**src/rtl/uart_pkg.sv**
```systemverilog
// Shared UART definitions: FSM state encoding, frame constants and the parity helper.
// The receive path imports this package as well.
package uart_pkg;

  localparam int DATA_BITS        = 8;
  localparam int CLKS_PER_BIT_DEF = 10416;  // 100 MHz / 9600 baud

  typedef enum logic [2:0] {
    IDLE   = 3'd0,
    START  = 3'd1,
    DATA   = 3'd2,
    PARITY = 3'd3,
    STOP   = 3'd4
  } uart_state_e;

  function automatic logic parity_bit(input logic [DATA_BITS-1:0] d, input logic odd);
    return (^d) ^ odd;
  endfunction

endpackage

```
**src/rtl/uart_tx_bit_timer.sv**
```systemverilog
// Bit-period down-counter for the UART transmitter. It pulses bit_done_o for one cycle
// when the count reaches 0, then reloads. It is held at the reload value while run_i is low.
module uart_tx_bit_timer #(
  parameter int CLKS_PER_BIT = 10416,
  parameter int CNT_W        = 14
) (
  input  logic clk_in,
  input  logic rst,
  input  logic run_i,
  output logic bit_done_o
);

  localparam logic [CNT_W-1:0] RELOAD = CNT_W'(CLKS_PER_BIT - 1);

  if (CLKS_PER_BIT < 2 || CLKS_PER_BIT >= (1 << CNT_W)) begin : g_bad_cfg
    $error("uart_tx_bit_timer: CLKS_PER_BIT out of range for CNT_W");
  end

  logic [CNT_W-1:0] cnt_q, cnt_d;

  assign bit_done_o = run_i && (cnt_q == '0);

  always_comb begin
    cnt_d = cnt_q - 1'b1;
    if (!run_i || bit_done_o) cnt_d = RELOAD;
  end

  always_ff @(posedge clk_in) begin
    if (rst) cnt_q <= RELOAD;
    else     cnt_q <= cnt_d;
  end

endmodule

```
**src/rtl/uart_transmitter.sv**
```systemverilog
// UART transmitter (8N1 by default; define UART_TX_PARITY_EN for an 8-bit + parity frame).
// It takes one byte per valid/ready handshake and shifts it out LSB-first on tx_serial.
module uart_transmitter
  import uart_pkg::*;
#(
  parameter int CLKS_PER_BIT = CLKS_PER_BIT_DEF,
  parameter int CNT_W        = 14,
  parameter int PARITY_ODD   = 0
) (
  input  logic       clk_in,
  input  logic       rst,
  input  logic [7:0] tx_data,
  input  logic       tx_valid,
  output logic       tx_ready,
  output logic       tx_serial,
  output logic       tx_busy
);

  localparam int IDX_W = $clog2(DATA_BITS);

  if (PARITY_ODD != 0 && PARITY_ODD != 1) begin : g_bad_parity
    $error("uart_transmitter: PARITY_ODD must be 0 or 1");
  end

  uart_state_e            state_q;
  logic [DATA_BITS-1:0]   shift_q;
  logic [IDX_W-1:0]       bit_idx_q;
  logic                   tx_serial_q, ready_q, busy_q;
  logic                   bit_done;
`ifdef UART_TX_PARITY_EN
  logic                   par_q;
`endif

  uart_tx_bit_timer #(
    .CLKS_PER_BIT (CLKS_PER_BIT),
    .CNT_W        (CNT_W)
  ) u_timer (
    .clk_in     (clk_in),
    .rst        (rst),
    .run_i      (state_q != IDLE),
    .bit_done_o (bit_done)
  );

  // tx_serial is driven from the current state, so the line lags a state change by one
  // edge. ready/busy are updated on the transition edge itself.
  always_ff @(posedge clk_in) begin
    if (rst) begin
      state_q     <= IDLE;
      shift_q     <= '0;
      bit_idx_q   <= '0;
      tx_serial_q <= 1'b1;
      ready_q     <= 1'b1;
      busy_q      <= 1'b0;
`ifdef UART_TX_PARITY_EN
      par_q       <= 1'b0;
`endif
    end else begin
      case (state_q)
        IDLE: begin
          tx_serial_q <= 1'b1;
          if (tx_valid && ready_q) begin
            shift_q   <= tx_data;
            bit_idx_q <= '0;
            state_q   <= START;
            ready_q   <= 1'b0;
            busy_q    <= 1'b1;
`ifdef UART_TX_PARITY_EN
            par_q     <= parity_bit(tx_data, PARITY_ODD != 0);
`endif
          end
        end
        START: begin
          tx_serial_q <= 1'b0;
          if (bit_done) state_q <= DATA;
        end
        DATA: begin
          tx_serial_q <= shift_q[0];
          if (bit_done) begin
            shift_q   <= shift_q >> 1;
            bit_idx_q <= bit_idx_q + 1'b1;
            if (bit_idx_q == IDX_W'(DATA_BITS - 1)) begin
`ifdef UART_TX_PARITY_EN
              state_q <= PARITY;
`else
              state_q <= STOP;
`endif
            end
          end
        end
`ifdef UART_TX_PARITY_EN
        PARITY: begin
          tx_serial_q <= par_q;
          if (bit_done) state_q <= STOP;
        end
`endif
        STOP: begin
          tx_serial_q <= 1'b1;
          if (bit_done) begin
            state_q <= IDLE;
            ready_q <= 1'b1;
            busy_q  <= 1'b0;
          end
        end
        default: begin
          state_q     <= IDLE;
          tx_serial_q <= 1'b1;
          ready_q     <= 1'b1;
          busy_q      <= 1'b0;
        end
      endcase
    end
  end

  assign tx_serial = tx_serial_q;
  assign tx_ready  = ready_q;
  assign tx_busy   = busy_q;

endmodule

```
**config.mk**
```make
export PLATFORM = asap7
export DESIGN_NAME = uart_transmitter
export DESIGN_NICKNAME = d
export VERILOG_FILES = /design/src/rtl/uart_pkg.sv /design/src/rtl/uart_tx_bit_timer.sv /design/src/rtl/uart_transmitter.sv
export SDC_FILE = /design/constraint.sdc
export NUM_CORES = 1
export LEC_CHECK = 0
export ABC_AREA = 0
export BUFFER_PORTS_ARGS = -buffer_cell BUFx2_ASAP7_75t_R
export CELL_PAD_IN_SITES_DETAIL_PLACEMENT = 1
export CELL_PAD_IN_SITES_GLOBAL_PLACEMENT = 2
export CORE_UTILIZATION = 40
export CORNER = BC
export DETAILED_ROUTE_END_ITERATION = 10
export HOLD_SLACK_MARGIN = 6.0
export PLACE_DENSITY_LB_ADDON = 0.15
export SETUP_SLACK_MARGIN = 2.0
export SLEW_MARGIN = 10
export SYNTH_ARGS = -nofsm -noshare
export SYNTH_HDL_FRONTEND = slang
export SYNTH_SLANG_ARGS = --single-unit
```
**constraint.sdc**
```tcl
# times in ps, capacitances in fF
create_clock -name clk_in -period 270 [get_ports clk_in]
set_clock_uncertainty 10 [all_clocks]
set_input_delay 13.5 -clock clk_in [delete_from_list [all_inputs] [get_ports clk_in]]
set_output_delay 13.5 -clock clk_in [all_outputs]
set_load 2 [all_outputs]
```
==> impl_metrics.csv <==
group,metric,value,unit
synth,async_reset_ff_share,0,%
synth,synth_commonest_cells,"DFFHQNx1 (31), AND3x1 (23), INVx1 (13), NAND2x1 (13), OA21x2 (12)",
pwr,p_leak,0.0161,µW
grt,grt_max_degree,16,
cts,clockBufferDepth,2,
routing,wirelength_m2,176,µm
cts,cts_max_level,2,
routing,routed-wl-m3,203,µm
routing,via_per_inst,6.11,
sta,fin_crit,222,ps
routing,initialDrtViolationCount,21,
pwr,comb_power_share,13.0,%
sta,post-route-period-util,82.1,%
routing,wl,410,µm
pwr,p_per_area,12900,nW/µm²
pwr,switching_share,24.7,%
pwr,p_sw,86.3,µW
synth,synthTopCellsByArea,"DFFHQNx1 (39%), AND3x1 (8.7%), AOI211x1 (5.3%)",
sta,max_slew_margin,72.1,%
die,core,55.1,µm²
synth,synth.distinct_cells,28,
placement,dpl.hpwl,295,µm
pwr,internal_power,263,µW
synth,yosysTopAreaCell,"DFFHQNx1",
cts,numClockSinks,31,
synth,synth_cells,167,
routing,drtAntennaViolNets,0,
sta,worst_pin_slew,89.2,ps
synth,ys_ff_latch,31,
die,start_util,42.0,%
placement,placed_area,25.2,µm²
grt,grt_pass1_wl,706,µm
layout,final_area,27.1,µm²
worst_setup_path,start_kind,"flip-flop",
grt,grt-ovfl-total,0,
layout,fillers,370,
synth,synth_top_area_share,39.0,%
die,die_y,9.61,µm
grt,gr-usage-all-layers,6.11,%
worst_setup_path,critical_path_required,290,ps
layout,area_delta_synth_final,17.1,%
pwr,ir_drop,0.00250,V
sta,fin_ws,48.4,ps
routing,via_count,1546,
routing,wl_m4,21,µm
hold_path,hp-class,"in2reg",
sta,tns,0,ps
placement,gp_congestion,0.500,
cts,clk_latency,37,ps
die,boundaryPins,14,
routing,drc,0,
cts,cts_setup_buffers,0,
cts,cts_tree,"done",
cts,cts-root-buf,"BUFx2",
worst_setup_path,crit_fanout,10,
layout,antenna_cells,0,
synth,synth.most_common_cell,"DFFHQNx1",
die,die_area,92.3,µm²
die,die_w,9.61,µm
synth,syn_nets,178,
routing,dr.pass1.iters,2,
layout,drive_above_1_share,41.2,%
flow_run,drv_cap,0,
cts,cts_buffers,5,
synth,avgSynthCellArea,0.139,µm²
sta,hold_viol_final,0,
grt,grt_pass1_vias,1608,
pwr,power_frac_clock,33.8,%
worst_setup_path,crit_type,"reg2reg",
routing,wl_per_cell,1.62,µm
worst_setup_path,endpoint_kind,"flip-flop",
synth,ys_seq_area_share,39.0,%
die,fp-row-count,27,
pwr,fin_total_pwr,349,µW
worst_setup_path,worstPathArrival,242,ps
sta,finalSetupViolCount,0,
pwr,p_seq_share,53.3,%
outcome,status,"finished, final reports clean",
placement,dp_slack,55.8,ps
sta,fmax,4510,MHz
synth,synth_flop_cell,"DFFHQNx1",
sta,drv_slew,0,
cts,clk_pin_slew,21,ps
layout,nNetsFinal,209,
synth,syn_area,23.2,µm²
sta,rsz0062_at_grt,"false",
synth,yosysWarnings,1,
placement,portBuffers,13,
cells by family (layout without fill, tap and decap cells):
group / after synthesis / count (layout) / share of synthesized area (%)
compound gates: 38 / 38 / 19.7
buf+inv: 19 / 51 / 4.91
xor+xnor: 7 / 7 / 4.85
flops: 31 / 31 / 39.0
simple gates: 72 / 72 / 31.5
placed cells by master, fill, tap and decap left out, types with 7 or more instances in the layout:
cell type  instances
BUFx2             36
AOI211x1           7
AND3x1            23
OR2x2              7
INVx1             13
OA21x2            12
DFFHQNx1          31
AO21x1             7
NAND2x1           13
through the flow:
stage / utilization (%) / hold slack (ps) / instances
after floorplan: - / 17.7 / 167
after global routing: 49.2 / 8.16 / 253
after global placement: 45.7 / 26.2 / 229
final: 49.2 / 9.38 / 253
after CTS: 49.2 / 8.50 / 253
after detailed placement: 45.7 / 27.2 / 229
worst max-delay path, cell delays in order (launching register included):
cell      delay, ps
DFFHQNx1         50
AND5x2           39
AND5x2           45
NAND2x2          16
OR4x1            29
AOI21x1          10
BUFx2            15
cell type report:
cell class / instances / area, µm² / share of cell area [%]
clock buffers: 8 / 0.744 / 2.74
inverters: 13 / 0.569 / 2.10
multi-input cells: 117 / 13.0 / 47.9
flip-flops and latches: 31 / 9.04 / 33.4
well taps: 54 / 1.57 / 5.81
repair buffers: 30 / 2.20 / 8.12
power groups by stage:
stage	Clock [µW]	Sequential, µW	Combinational, µW
final	118	186	45.2
after global routing	126	186	47.3
after CTS	120	186	45.5
after detailed placement	0	193	40.4
after global placement	0	193	39.8
after floorplan	0	192	33.7
path summary, 6_finish.rpt:
path                                       start    endpoint  slack [ps]  cells past startpoint
worst min register to register           tx_busy     tx_busy          28                      1
worst max register to register  u_timer.cnt_q[2]  state_q[2]          48                      6
worst min-delay path                  tx_data[5]  shift_q[5]           9                      5
worst max-delay path            u_timer.cnt_q[2]  state_q[2]          48                      6
flip-flops by register name, summed over array words and instances, names as in the netlist:
register	flops
state_q	3
tx_busy	1
tx_ready	1
tx_serial	1
u_timer.cnt_q	14
shift_q	8
bit_idx_q	3
routing by layer:
metal / global-route usage [%] / part of all wire (%)
M4: 2.33 / 5.1
M6: 0 / 0
M3: 12.4 / 50
M2: 13.1 / 43
M7: 0 / 0
M5: 1.81 / 2.0
timing repair:
item	in CTS	in global routing
endpoints found under the hold margin	11	0
hold buffers	16	0
gates resized for setup	0	0
Power figures use the tool's default switching activity.
